--- config.mk ---
export PLATFORM = asap7
export DESIGN_NAME = cpu_instr_sequencer
export DESIGN_NICKNAME = d
export VERILOG_FILES = /design/src/rtl/cpu_instr_sequencer.sv
export SDC_FILE = /design/constraint.sdc
export NUM_CORES = 1
export LEC_CHECK = 0
export BUFFER_PORTS_ARGS = -buffer_cell BUFx2_ASAP7_75t_R
export CAP_MARGIN = 20
export CORE_ASPECT_RATIO = 0.8
export CORE_MARGIN = 1
export CORE_UTILIZATION = 56
export CORNER = BC
export DETAILED_ROUTE_END_ITERATION = 8
export PLACE_DENSITY_LB_ADDON = 0.15
export SLEW_MARGIN = 20
export SYNTH_ARGS = -nofsm -noshare
export SYNTH_HDL_FRONTEND = slang
export SYNTH_SLANG_ARGS = --single-unit
--- constraint.sdc ---
# times in ps, capacitances in fF
create_clock -name clk -period 261 [get_ports clk]
set_clock_uncertainty 20 [all_clocks]
set_input_delay 65.25 -clock clk [delete_from_list [all_inputs] [get_ports clk]]
set_output_delay 65.25 -clock clk [all_outputs]
set_load 1 [all_outputs]
--- src/rtl/cpu_instr_sequencer.sv ---
// Program sequencer: buffers up to PROG_DEPTH 12-bit words and issues them to a CPU over a
// valid/ready handshake. Optional macro SEQ_LOOP_EN wraps to word 0 at the end of the program.
module cpu_instr_sequencer #(
  parameter int unsigned PROG_DEPTH  = 16,
  parameter logic [3:0]  HALT_OPCODE = 4'hF
) (
  input  logic        clk,
  input  logic        rst_n,
  input  logic        ena,
  input  logic        load_valid,
  input  logic [11:0] load_word,
  input  logic        start,
  input  logic        clear,
  input  logic        instr_ready,
  output logic        instr_valid,
  output logic [3:0]  instr_opcode,
  output logic [3:0]  instr_addr,
  output logic [3:0]  instr_data,
  output logic [3:0]  pc,
  output logic [4:0]  prog_count,
  output logic        busy,
  output logic        done,
  output logic        load_full
);

  localparam int unsigned AW = (PROG_DEPTH > 1) ? $clog2(PROG_DEPTH) : 1;

  typedef enum logic [1:0] {StIdle, StRun, StDone} state_e;

  state_e      state_q, state_d;
  logic [3:0]  pc_q, pc_d;
  logic [4:0]  count_q, count_d;
  logic        valid_q, valid_d;
  logic [11:0] word_q, word_d;
  logic [11:0] prog_q [PROG_DEPTH];

  logic        wr_en;
  logic        full;
  logic [4:0]  nxt;
  logic [11:0] nxt_word;
  logic [11:0] first_word;

  assign full       = (count_q == 5'(PROG_DEPTH));
  assign nxt        = {1'b0, pc_q} + 5'd1;
  assign nxt_word   = prog_q[nxt[AW-1:0]];
  assign first_word = prog_q[0];

  always_comb begin
    state_d = state_q;
    pc_d    = pc_q;
    count_d = count_q;
    valid_d = valid_q;
    word_d  = word_q;
    wr_en   = 1'b0;
    if (clear) begin
      state_d = StIdle;
      pc_d    = '0;
      count_d = '0;
      valid_d = 1'b0;
    end else begin
      unique case (state_q)
        StIdle, StDone: begin
          // A load in the same cycle as start wins, even when the buffer is full.
          if (load_valid) begin
            if (!full) begin
              wr_en   = 1'b1;
              count_d = count_q + 5'd1;
            end
          end else if (start && (count_q != '0)) begin
            pc_d = '0;
            if (first_word[11:8] == HALT_OPCODE) begin
              state_d = StDone;
            end else begin
              state_d = StRun;
              valid_d = 1'b1;
              word_d  = first_word;
            end
          end
        end
        StRun: begin
          if (valid_q && instr_ready) begin
            if (nxt == count_q) begin
`ifdef SEQ_LOOP_EN
              pc_d = '0;
              if (first_word[11:8] == HALT_OPCODE) begin
                state_d = StDone;
                valid_d = 1'b0;
              end else begin
                word_d = first_word;
              end
`else
              pc_d    = nxt[3:0];
              state_d = StDone;
              valid_d = 1'b0;
`endif
            end else begin
              pc_d = nxt[3:0];
              if (nxt_word[11:8] == HALT_OPCODE) begin
                state_d = StDone;
                valid_d = 1'b0;
              end else begin
                word_d = nxt_word;
              end
            end
          end
        end
        default: begin
          state_d = StIdle;
          valid_d = 1'b0;
        end
      endcase
    end
  end

  always_ff @(posedge clk or negedge rst_n) begin
    if (!rst_n) begin
      state_q <= StIdle;
      pc_q    <= '0;
      count_q <= '0;
      valid_q <= 1'b0;
      word_q  <= '0;
    end else if (ena) begin
      state_q <= state_d;
      pc_q    <= pc_d;
      count_q <= count_d;
      valid_q <= valid_d;
      word_q  <= word_d;
    end
  end

  // Buffer contents are unreachable after reset since prog_count is 0, so no reset here.
  always_ff @(posedge clk) begin
    if (ena && wr_en) begin
      prog_q[count_q[AW-1:0]] <= load_word;
    end
  end

  assign instr_valid  = valid_q;
  assign instr_opcode = word_q[11:8];
  assign instr_addr   = word_q[7:4];
  assign instr_data   = word_q[3:0];
  assign pc           = pc_q;
  assign prog_count   = count_q;
  assign busy         = (state_q == StRun);
  assign done         = (state_q == StDone);
  assign load_full    = full;

endmodule

==> After elaboration in Yosys (flattened, before gate mapping) <==
Memory sizes are Yosys's and may differ from the RTL's.
Cells that the tools add are included.
Widths: inputs -> output; s select.
{ "totals": {"register_bits": 24, "latch_bits": 0, "ramBits": 192, "mem_bits_ro": 0, "in_bits": 19, "out_inout_bits": 25, "elab_cells": 80, "memories": 1} }
{ "memory_table": {"columns": ["memory", "depth", "word_bits", "read_ports", "rd_ports_with_merged_regs", "write_ports", "line_no", "text"], "rows": [
  ["prog_q", 16, 12, 2, 0, 1, "35", "logic [11:0] prog_q [PROG_DEPTH];"]
]} }
{ "op_classes": {"addsub": 2, "mul": 0, "div": 0, "order_cmp": 0, "eq_ne": 18, "shift": 0, "mux": 38, "bitwise_logic": 1, "reduce_logical": 15} }
{ "op_table": {"columns": ["op", "count"], "rows": [
  ["$mux 12", 6],
  ["$pmux 12 s2", 1],
  ["$mux 5", 4],
  ["$mux 4", 4],
  ["$mux 2", 7],
  ["$mux 1", 13],
  ["$ne 2x2->1 const B", 6],
  ["$reduce_and 5->1", 2],
  ["$ne 3x3->1 const B", 3],
  ["$reduce_and 9->1", 1],
  ["$eq 4x4->1 const B", 2],
  ["$pmux 4 s2", 1],
  ["$reduce_and 6->1", 1],
  ["$reduce_bool 2->1", 3],
  ["$add 4x1->5 const B", 1],
  ["$add 5x1->5 const B", 1],
  ["$eq 5x5->1", 1],
  ["$eq 5x5->1 const B", 1],
  ["$reduce_bool 5->1", 1],
  ["$ne 4x2->1 const B", 1],
  ["$pmux 2 s2", 1],
  ["$reduce_and 4->1", 1],
  ["$logic_and 1x1->1", 3],
  ["$ne 3x2->1 const B", 1],
  ["other kinds (8)", 8]
]} }

==> Longest topological paths before layout <==
Gate-level depths: netlist of run 1.
{ "logic_depth": {"depth_word": 8, "mapped_depth": 12, "ltp_nobuf": 8} }

==> Least setup slack after synthesis of run 1 <==
No wires, ideal clock.
{ "synth_timing": {"kind": "register to register", "from": "register pc_q[1], in the netlist pc[1]", "to": "register word_q[10]", "setup_time_ps": 15.3, "t_arrival_ps": 258.9, "required_ps": 225.7, "setup_slack_ps": -33.1, "stages_incl_launch_ff": 12, "path_buffers": 4, "synth_period_minus_slack_ps": 294.1, "path_cell_list": "DFFASRHQNx1 -> INVx2 -> BUFx3 -> BUFx6f -> AO21x1 -> AOI221x1 -> AO32x1 -> OA211x2 -> BUFx3 -> BUFx3 -> OA22x2 -> OAI21x1"} }
{ "synth_via": {"elab_chain_len": 6, "elab_cells_between_ends": 11, "classes_between": "1 x add/sub; 4 x eq/ne; 4 x mux; 1 x reduce/logical; 1 x memory"} }
{ "synth_rtl": {"columns": ["item", "line_no", "text"], "rows": [
  ["start: declaration", "31", "logic [3:0] pc_q, pc_d;"],
  ["start signal: assignment", "124", "pc_q <= pc_d;"],
  ["$add 4x1->5 (*)", "44", "assign nxt = {1'b0, pc_q} + 5'd1;"],
  ["branches (longest 5 deep; another with $mem_v2 16x12)", null, null],
  ["end signal: assignment", "127", "word_q <= word_d;"],
  ["end: declaration", "34", "logic [11:0] word_q, word_d;"]
]} }
Every way passes the cells marked *. The select of a mux whose other input is x is not followed.
A chain may end at the register's enable or synchronous reset.

==> Worst setup path after layout of run 1 <==
{ "layout_timing": {"from": "register pc_q[1], in the netlist pc[1]", "to": "register word_q[2]"} }
The elaborated chain is that of the path after synthesis.

==> key figures, run 1 <==
Clock network
  • H-Tree Depth: 1
  • Clk slew on worst S/H paths: 13 ps
  • CTS tree: done
  • Clock Tree Root: BUFx4
  • Total CTS buffers: 25
  • Clock latency on the worst-skew pair: 74 ps
  • Longest Clk Path Bufs: 3
  • Clk sink count: 216

STA
  • Hold Vio Cnt, Final: 0
  • Unrepaired setup endpoints after global routing: yes
  • Max-slew headroom: 72.2%
  • Fin crit share: 114%
  • Minimum clock period: 298 ps
  • Worst-margin pin slew: 89.0 ps
  • Post-route setup TNS: -1598 ps
  • Final hold slack: 3.73 ps
  • Final-report max-slew violation count: 0
  • F_max: 3350 MHz
  • Final Worst Setup Slack: -37.4 ps
  • Final setup viols: 138

Floorplan
  • Chip height: 16.7 um
  • Starting Density: 56.8%
  • Die footprint: 342 sq um
  • # IOs: 44
  • FP Rows: 54
  • Core footprint: 268 sq um
  • Chip width: 20.4 um

Logic synthesis
  • Most common cell in the netlist: DFFHQNx1
  • Commonest cells in the netlist: 192 x DFFHQNx1, 188 x OA21x2, 171 x NAND2x1
  • Post-synth top area share: 36.8%
  • Sequential-to-total area share from yosys stat: 42.8%
  • Top_reg_cell synth: DFFHQNx1
  • Area contributors post-synth: DFFHQNx1 37%, OA21x2 13%, NAND2x1 9.8%
  • Synthesized area: 152 sq um
  • Register bit total from synthesis: 216
  • Syn avg cell area: 0.137 sq um
  • Asr flop ratio synth: 11.1%
  • Ys Warns: 1
  • Syn Inst Count: 1110
  • Largest area contributor in the netlist: DFFHQNx1
  • Synth unique cells: 43

Status
  • Violated checks: setup timing
  • Status: finished with violations

Job
  • Max Cap Violations: 0

Setup path
  • CP max stage delay: 50 ps
  • Crit-path most repeated cell: BUFx6f
  • Crit path max fanout: 7
  • Worst Path Class, Setup: flop to flop
  • CP Capture Type: flop
  • Critical-path top delay cell: DFFASRHQNx1
  • CP Cell Sequence: BUFx6f > BUFx6f > NAND2x2 > OA22x2 > OA211x2 > AO221x1 > AOI22x1 > OA211x2 > BUFx6f > OA21x2 > OAI21x1
  • Worst setup SP type: flop
  • Worst Path Arrival: 335 ps
  • Worst path required time: 298 ps

Worst hold path
  • Hold Path Class: input pin to asynchronous set/reset pin

Finish
  • Layout Nets: 1318
  • Register area: 65.1 sq um
  • Share of layout cells above drive strength 1: 56.9%
  • N_diodes: 0
  • Finished Cell Area: 190 sq um
  • Util after Layout: 71.1%
  • Synthesis-to-finish area growth: 25.0%
  • Footprint of the multi-input gates: 84.2 sq um
  • # fillers: 1226

GRT
  • Vias in the first global route: 9753
  • First-pass GRT wire length: 5520 um
  • Pin count of the biggest net entering global routing: 25
  • Gr usage total: 12.9%
  • Grt ovf: 0

Placed design
  • Area after DPL: 166 sq um
  • Port Buffers: 43
  • Detailed Place HPWL: 2520 um
  • Final Wtd Congestion: 0.619

Route
  • Avg Vias per Cell: 8.03
  • DRT iter0 DRCs: 278
  • Wire per inst: 2.70 um
  • Final ANT Viol Nets: 0
  • WL final: 3840 um
  • DRC Markers: 0
  • DR pass1 iterations: 4
  • Vias: 11.4k

Pwr
  • P_leak: 156 nW
  • Pwr per Cell Area: 25000 nW/um^2
  • Total Power: 4.75 mW
  • VDD IR-drop max: 6.82 mV
[per-layer routing]
layer / GRT usage [%] / routed length [um]
M2: 33.6 / 1490
M3: 23.4 / 1740
M4: 4.55 / 532
M5: 1.77 / 70
M6: 0 / 0
M7: 0 / 0
[layout by cell type (no fill, tap or decap), drive strengths merged, types with 2 or more instances in the layout]
| master | Yosys | layout |
|---|---|---|
| NOR3 | 5 | 5 |
| AO221 | 14 | 14 |
| XNOR2 | 2 | 2 |
| INV | 39 | 41 |
| OR4 | 4 | 4 |
| OR3 | 39 | 40 |
| AOI21 | 5 | 5 |
| AND3 | 7 | 7 |
| AO211 | 7 | 7 |
| TIEHI | 1 | 24 |
| AOI211 | 3 | 3 |
| AND4 | 5 | 5 |
| AO22 | 2 | 2 |
| OA211 | 30 | 31 |
| OAI21 | 18 | 18 |
| OAI22 | 2 | 2 |
| DFFASRHQN | 24 | 24 |
| NOR2 | 43 | 43 |
| AO32 | 22 | 22 |
| NAND2 | 174 | 174 |
| OA222 | 11 | 11 |
| AND2 | 36 | 36 |
| DFFHQN | 192 | 192 |
| BUF | 108 | 286 |
| OA22 | 17 | 17 |
| OA21 | 188 | 188 |
| AO21 | 84 | 84 |
| OR2 | 21 | 21 |
[timing repair]
action | in CTS | in global routing
hold endpoints to repair | 24 | 0
resized for setup | 82 | 147
hold buffers | 2 | 0
setup buffers | 37 | 14
pin swaps | 21 | 20
endpoints found under the setup margin | 59 | 183
cloned | 8 | 17
[area by class of cell]
type                       instances  share of cell area, %
clock inverter                     2                 0.0767
timing repair buffer             245                   14.7
tie                               24                  0.552
tap                              108                   1.66
clock buffer                      41                   3.50
sequential                       216                   34.2
multi-input combinational        748                   44.2
inverter                          39                   1.09
[cells by family after synthesis]
family | share of synthesized area, %
compound gates | 29.6
simple gates | 20.0
flops | 42.8
buf+inv | 7.27
xor+xnor | 0.326
other cells | 0.0287
[registers in the layout (all words and copies together), names as in the netlist]
name         flops
prog_count       5
prog_q         192
word_q          12
pc               4
state_q          2
instr_valid      1
[stage by stage]
| stage | setup slack, ps | std cells |
|---|---|---|
| final | -37.4 | 1423 |
| after global routing | -41.8 | 1423 |
| after CTS | -31.4 | 1395 |
| after detailed placement | -34.0 | 1307 |
| after global placement | -32.8 | 1307 |
| after floorplan | -28.0 | 1133 |
[worst paths after layout]
kind / slack, ps / end / startpoint / depth (start not counted)
worst max-delay path: -37 / word_q[2] / pc[1] / 11
worst min-delay path: 4 / instr_valid / rst_n / 3
worst max register to register: -37 / word_q[2] / pc[1] / 11
worst min register to register: 19 / word_q[8] / word_q[8] / 1
max in group asynchronous: 192 / pc[2] / rst_n / 3
min in group clk: 7 / prog_q[6][5] / load_word[5] / 2
[worst max-delay path, delay by kind of cell, from the launching register on]
| kind | cells | cell delay (ps) |
|---|---|---|
| compound gates | 7 | 137 |
| flops | 1 | 50 |
| buf+inv | 3 | 57 |
| simple gates | 1 | 16 |
[where the power goes]
part	total [mW]	internal, mW	switching (mW)
Sequential	2.04	1.74	0.298
Combinational	1.59	0.955	0.638
Clock	1.12	0.656	0.459
Total	4.75	3.36	1.39
Note: power is estimated with default switching activity, not from simulation.
==> inputs of run 2 (changes only) <==
--- a/config.mk
+++ b/config.mk
@@ -5,13 +5,13 @@
 export SDC_FILE = /design/constraint.sdc
 export NUM_CORES = 1
 export LEC_CHECK = 0
-export BUFFER_PORTS_ARGS = -buffer_cell BUFx2_ASAP7_75t_R
 export CAP_MARGIN = 20
 export CORE_ASPECT_RATIO = 0.8
 export CORE_MARGIN = 1
 export CORE_UTILIZATION = 56
 export CORNER = BC
 export DETAILED_ROUTE_END_ITERATION = 8
+export DONT_BUFFER_PORTS = 1
 export PLACE_DENSITY_LB_ADDON = 0.15
 export SLEW_MARGIN = 20
 export SYNTH_ARGS = -nofsm -noshare
==> run 2 against run 1 <==
Against the previous run: the flow still finishes with violations (setup timing); clock-buffer cell count increased by 2; die area unchanged; sequential power about the same; wire length decreased by 1.1%; global-route usage decreased by 0.34 points; sequential share of layout area increased by 1.3 points; core utilization decreased by 2.7 points; critical path depth unchanged; critical path type unchanged; largest power group unchanged.
==> key figures, run 2 (synthesized netlist as in run 1, its figures left out) <==
Status
  • Status: finished with violations
  • Violated checks: setup timing

GRT
  • Pin count of the biggest net entering global routing: 26
  • First-pass GRT wire length: 5380 um
  • Grt ovf: 0
  • Gr usage total: 12.5%
  • Vias in the first global route: 9521

STA
  • Minimum clock period: 294 ps
  • Final hold slack: 2.88 ps
  • Final-report max-slew violation count: 0
  • Max-slew headroom: 72.4%
  • Final Worst Setup Slack: -33.1 ps
  • Worst-margin pin slew: 88.3 ps
  • Hold Vio Cnt, Final: 0
  • Final setup viols: 107
  • F_max: 3400 MHz
  • Fin crit share: 113%
  • Unrepaired setup endpoints after global routing: yes

Setup path
  • Crit path max fanout: 25
  • Reg2Reg Setup Slack: -33 ps
  • Worst Path Class, Setup: flop to flop
  • Worst setup SP type: flop
  • Reg2Reg Capture Point: word_q[11]
  • Worst reg2reg path startpoint: pc[1]
  • Worst Path Arrival: 331 ps
  • R2R depth: 11
  • CP Capture Type: flop
  • Worst path required time: 298 ps

Route
  • M4 routed WL: 439 um
  • DRT iter0 DRCs: 259
  • DR WL M3: 1770 um
  • Wire per inst: 2.74 um
  • Sum of routed wire segments on M2: 1520 um
  • DRC Markers: 0
  • DR pass1 iterations: 4
  • Vias: 11.2k
  • WL final: 3800 um
  • Avg Vias per Cell: 8.09
  • Final ANT Viol Nets: 0
  • Highest metal used: M5

Clock network
  • Longest Clk Path Bufs: 3
  • Clock Tree Root: BUFx4
  • H-Tree Depth: 1
  • Clk sink count: 216
  • Clock latency on the worst-skew pair: 73 ps
  • Clk slew on worst S/H paths: 13 ps
  • Total CTS buffers: 25
  • CTS tree: done

Placed design
  • Detailed Place HPWL: 2550 um
  • Area after DPL: 163 sq um
  • Port Buffers: 0
  • Final Wtd Congestion: 0.619

Pwr
  • Pwr per Cell Area: 25100 nW/um^2
  • VDD IR-drop max: 6.24 mV
  • P_leak: 146 nW

Floorplan
  • Die footprint: 342 sq um
  • FP Rows: 54
  • Core footprint: 268 sq um
  • Starting Density: 56.8%
  • # IOs: 44
  • Chip height: 16.7 um
  • Chip width: 20.4 um

Finish
  • Finished Cell Area: 183 sq um
  • Share of layout cells above drive strength 1: 52.9%
  • Synthesis-to-finish area growth: 20.3%
  • Most common cell after layout, fill and taps aside: DFFHQNx1
  • Layout Nets: 1279
  • Max FFs per register: 192
  • # fillers: 1308
  • Most frequent cells in the layout: 192 x DFFHQNx1, 188 x OA21x2, 113 x BUFx3
  • N_diodes: 0

Worst hold path
  • Hold Path Class: input pin to asynchronous set/reset pin

Job
  • Max Cap Violations: 0
[run 2: changes by cell type in the layout (fill, tap and decap cells not counted), moves of 2 or more]
| cell | previous run | this run |
|---|---|---|
| BUFx2 | 49 | 35 |
| NAND2x1 | 58 | 83 |
| INVx1 | 29 | 31 |
| NOR2x2 | 9 | 2 |
| NOR2x1 | 34 | 41 |
| BUFx6f | 58 | 43 |
| BUFx12f | 20 | 16 |
| BUFx4 | 11 | 7 |
| NAND2x2 | 116 | 91 |
[run 2: worst max path at each step]
stage / startpoint / slack [ps] / depth (start not counted) / to
floorplan: pc[1] / -28 / 10 / word_q[0]
detailed placement: pc[1] / -32 / 11 / word_q[6]
global placement: pc[1] / -28 / 10 / word_q[11]
global route: pc[1] / -39 / 11 / word_q[6]
finish: pc[1] / -33 / 11 / word_q[11]
CTS: pc[1] / -28 / 11 / word_q[6]
[run 2: layout make-up]
cell class	instances	area, sq um	area share [%]
multi-input cells	748	82.1	44.9
flip-flops and latches	216	65.1	35.5
repair buffers	205	23.0	12.6
clock buffers	43	6.31	3.45
well taps	108	3.15	1.72
inverters	39	2.00	1.09
tie cells	24	1.05	0.573
clock inverters	3	0.248	0.135
repair inverters	1	0.0875	0.0478
[run 2: critical path, stage by stage (launching register included)]
cell and delay, ps:
DFFASRHQNx1 46, BUFx6f 20, BUFx12f 17, AO21x1 15, OA21x2 16, AO21x1 13, AO221x1 27, AOI22x1 11
OA211x2 39, BUFx3 18, NOR3x1 8, AO221x1 18
[run 2: per-layer routing]
layer	GRT usage, %	vias to the layer above
M6	0	0
M5	1.66	0
M7	0	-
M3	23.4	751
M1	-	4130
M2	32.9	6276
M4	3.48	70
[run 2: timing repair]
| action | CTS | global route |
|---|---|---|
| endpoints found under the setup margin | 66 | 164 |
| gates resized for setup | 21 | 125 |
| cloned | 7 | 17 |
| hold endpoints to repair | 226 | 2 |
| setup buffers | 13 | 23 |
| hold buffers | 18 | 1 |
| pin swaps | 12 | 15 |
[run 2: power breakdown]
group	internal [mW]	total (mW)	switching (mW)
clock	0.606	1.07	0.462
combinational	0.875	1.49	0.612
sequential	1.74	2.03	0.291
total	3.22	4.59	1.36
[run 2: per-stage QoR]
stage	cells	utilization (%)	worst slack, ps	TNS [ps]	total power, mW
after detailed placement	1264	60.9	-31.6	-742	3.36
final	1387	68.4	-33.1	-1064	4.59
after floorplan	1133	-	-28.0	-1037	3.17
after CTS	1348	64.7	-28.4	-449	4.49
after global placement	1264	60.9	-28.3	-637	3.35
after global routing	1387	68.4	-38.6	-1594	4.69
==> inputs of run 3 (changes only) <==
==> constraint.sdc (replaced) <==
# times in ps, capacitances in fF
create_clock -name clk -period 330 [get_ports clk]
set_clock_uncertainty 20 [all_clocks]
set_input_delay 82.5 -clock clk [delete_from_list [all_inputs] [get_ports clk]]
set_output_delay 82.5 -clock clk [all_outputs]
set_load 1 [all_outputs]
==> run 3 against run 2 <==
Against the previous run: the run now ends clean; sequential power down 22%; core utilization decreased by 8.9 points; first-iteration DRC count up 30%; global-route usage is 0.30 points higher; via count fell by 6.4%; register-to-register slack better by 35 ps; setup slack improved by 35 ps; die area stayed put; final area shrank 13%; critical endpoint is now word_q[6]; largest power group unchanged.
==> key figures, run 3 (synthesized netlist as in run 1, its figures left out) <==
Status
  • Status: completed

Clock network
  • Clk slew on worst S/H paths: 12 ps
  • CTS tree: done
  • Total CTS buffers: 24
  • Clock Tree Root: BUFx4
  • Clock latency on the worst-skew pair: 72 ps
  • Clk sink count: 216
  • Longest Clk Path Bufs: 3
  • H-Tree Depth: 1

STA
  • Worst-margin pin slew: 103 ps
  • Max-slew headroom: 67.7%
  • Fin crit share: 99.5%
  • Unrepaired setup endpoints after global routing: no
  • F_max: 3040 MHz
  • Hold Vio Cnt, Final: 0
  • Final-report max-slew violation count: 0
  • Final setup viols: 0
  • Post-route setup TNS: 0 ps
  • Final hold slack: 4.48 ps
  • Minimum clock period: 328 ps

Route
  • Vias: 10.5k
  • DRT iter0 DRCs: 337
  • Avg Vias per Cell: 8.42
  • DRC Markers: 0
  • Wire per inst: 2.94 um
  • WL final: 3680 um
  • Final ANT Viol Nets: 0
  • DR pass1 iterations: 4

Finish
  • Finished Cell Area: 159 sq um
  • Most common cell after layout, fill and taps aside: DFFHQNx1
  • Most frequent cells in the layout: 192 x DFFHQNx1, 188 x OA21x2, 171 x NAND2x1
  • Synthesis-to-finish area growth: 4.67%
  • Layout Nets: 1145
  • Share of layout cells above drive strength 1: 38.3%
  • N_diodes: 0
  • Max FFs per register: 192
  • Final cell count without fillers: 1249

Pwr
  • Pwr per Cell Area: 20900 nW/um^2
  • Seq pwr share: 47.4%
  • Combinational share of power: 30.4%
  • Psw: 983 uW
  • Clock power share: 22.2%
  • VDD IR-drop max: 5.88 mV
  • Internal power: 2.34 mW
  • Net Sw Frac: 29.6%
  • P_leak: 106 nW

Floorplan
  • Die footprint: 342 sq um
  • Chip width: 20.4 um
  • Core footprint: 268 sq um
  • Chip height: 16.7 um
  • # IOs: 44
  • Starting Density: 56.8%
  • FP Rows: 54

GRT
  • Pin count of the biggest net entering global routing: 47
  • GR Util M2: 32.8%
  • Most Used Layer, Global Route: M2
  • M4 global-route usage: 6.02%
  • Grt M3 use: 22.8%
  • First-pass GRT wire length: 5380 um
  • Gr usage total: 12.8%
  • Vias in the first global route: 8880
  • Grt ovf: 0

Setup path
  • Reg2Reg Setup Slack: 2 ps
  • Reg2Reg Capture Point: word_q[6]
  • Worst Path Arrival: 365 ps
  • R2R depth: 10
  • Worst setup SP type: flop
  • Worst path required time: 366 ps
  • Worst reg2reg path startpoint: pc[1]
  • Worst Path Class, Setup: flop to flop
  • CP Capture Type: flop
  • Crit path max fanout: 23

Worst hold path
  • Hold Path Class: input pin to flop
  • Hold Startpoint: load_word[3]
  • Worst Hold Depth: 2
  • Hold path endpoint: prog_q[7][3]

Placed design
  • Port Buffers: 0
  • Final Wtd Congestion: 0.621
  • Area after DPL: 151 sq um
  • Placed insts: 1176
  • Detailed Place HPWL: 2320 um

Job
  • Max Cap Violations: 0
==> run 3: area by class of cell <==
type	count	area (sq um)
fillers	1383	108
multi-input cells	746	76.0
flip-flops and latches	216	65.1
repair buffers	75	6.75
clock buffers	41	5.47
well taps	108	3.15
inverters	39	1.74
tie cells	24	1.05
==> run 3: critical path, cell delays in order (launching register included) <==
cell and delay (ps):
DFFASRHQNx1 57, BUFx6f 27, NAND2x2 26, BUFx6f 26, OA22x2 21, OAI21x1 9
AO32x1 30, OA211x2 46, BUFx6f 20, OA21x2 18, OAI21x1 5
==> run 3: through the flow <==
stage | total power, mW | worst slack, ps | utilization (%)
floorplan | 2.46 | 35.9 | -
global placement | 2.55 | 7.30 | 56.5
detailed placement | 2.55 | 0.0245 | 56.5
CTS | 3.29 | 8.17 | 59.3
global route | 3.40 | 0.778 | 59.5
finish | 3.33 | 1.51 | 59.5
==> run 3: per-layer routing <==
| layer | routed length, um | share of wire, % |
|---|---|---|
| M2 | 1460 | 40 |
| M3 | 1570 | 43 |
| M4 | 564 | 15 |
| M5 | 74 | 2.0 |
| M6 | 3 | 0.082 |
| M7 | 0 | 0 |
==> run 3: worst max path at each step <==
stage            endpoint  slack [ps]  depth (start not counted)  startpoint
2_1_floorplan  word_q[10]          36                         11       pc[1]
3_3_place_gp    word_q[9]           7                          9       pc[1]
4_1_cts              busy           8                          4  state_q[1]
6_report        word_q[6]           2                         10       pc[1]
3_5_place_dp   word_q[10]        0.02                          9       pc[1]
5_1_grt         word_q[6]         0.8                         10       pc[1]
==> run 3: timing repair <==
| item | in CTS | in global routing |
|---|---|---|
| hold buffers | 25 | 2 |
| gates resized for setup | 1 | 2 |
| setup buffers | 1 | 4 |
| hold endpoints to repair | 172 | 4 |
| setup endpoints to repair | 2 | 9 |
| pin swaps | 0 | 1 |
==> run 3: power groups by stage <==
| stage | Combinational [mW] | Clock [mW] | Sequential [mW] |
|---|---|---|---|
| finish | 1.01 | 0.739 | 1.58 |
| floorplan | 0.889 | 0 | 1.57 |
| global placement | 0.939 | 0 | 1.61 |
| global route | 1.04 | 0.773 | 1.59 |
| detailed placement | 0.945 | 0 | 1.61 |
| CTS | 0.981 | 0.738 | 1.57 |
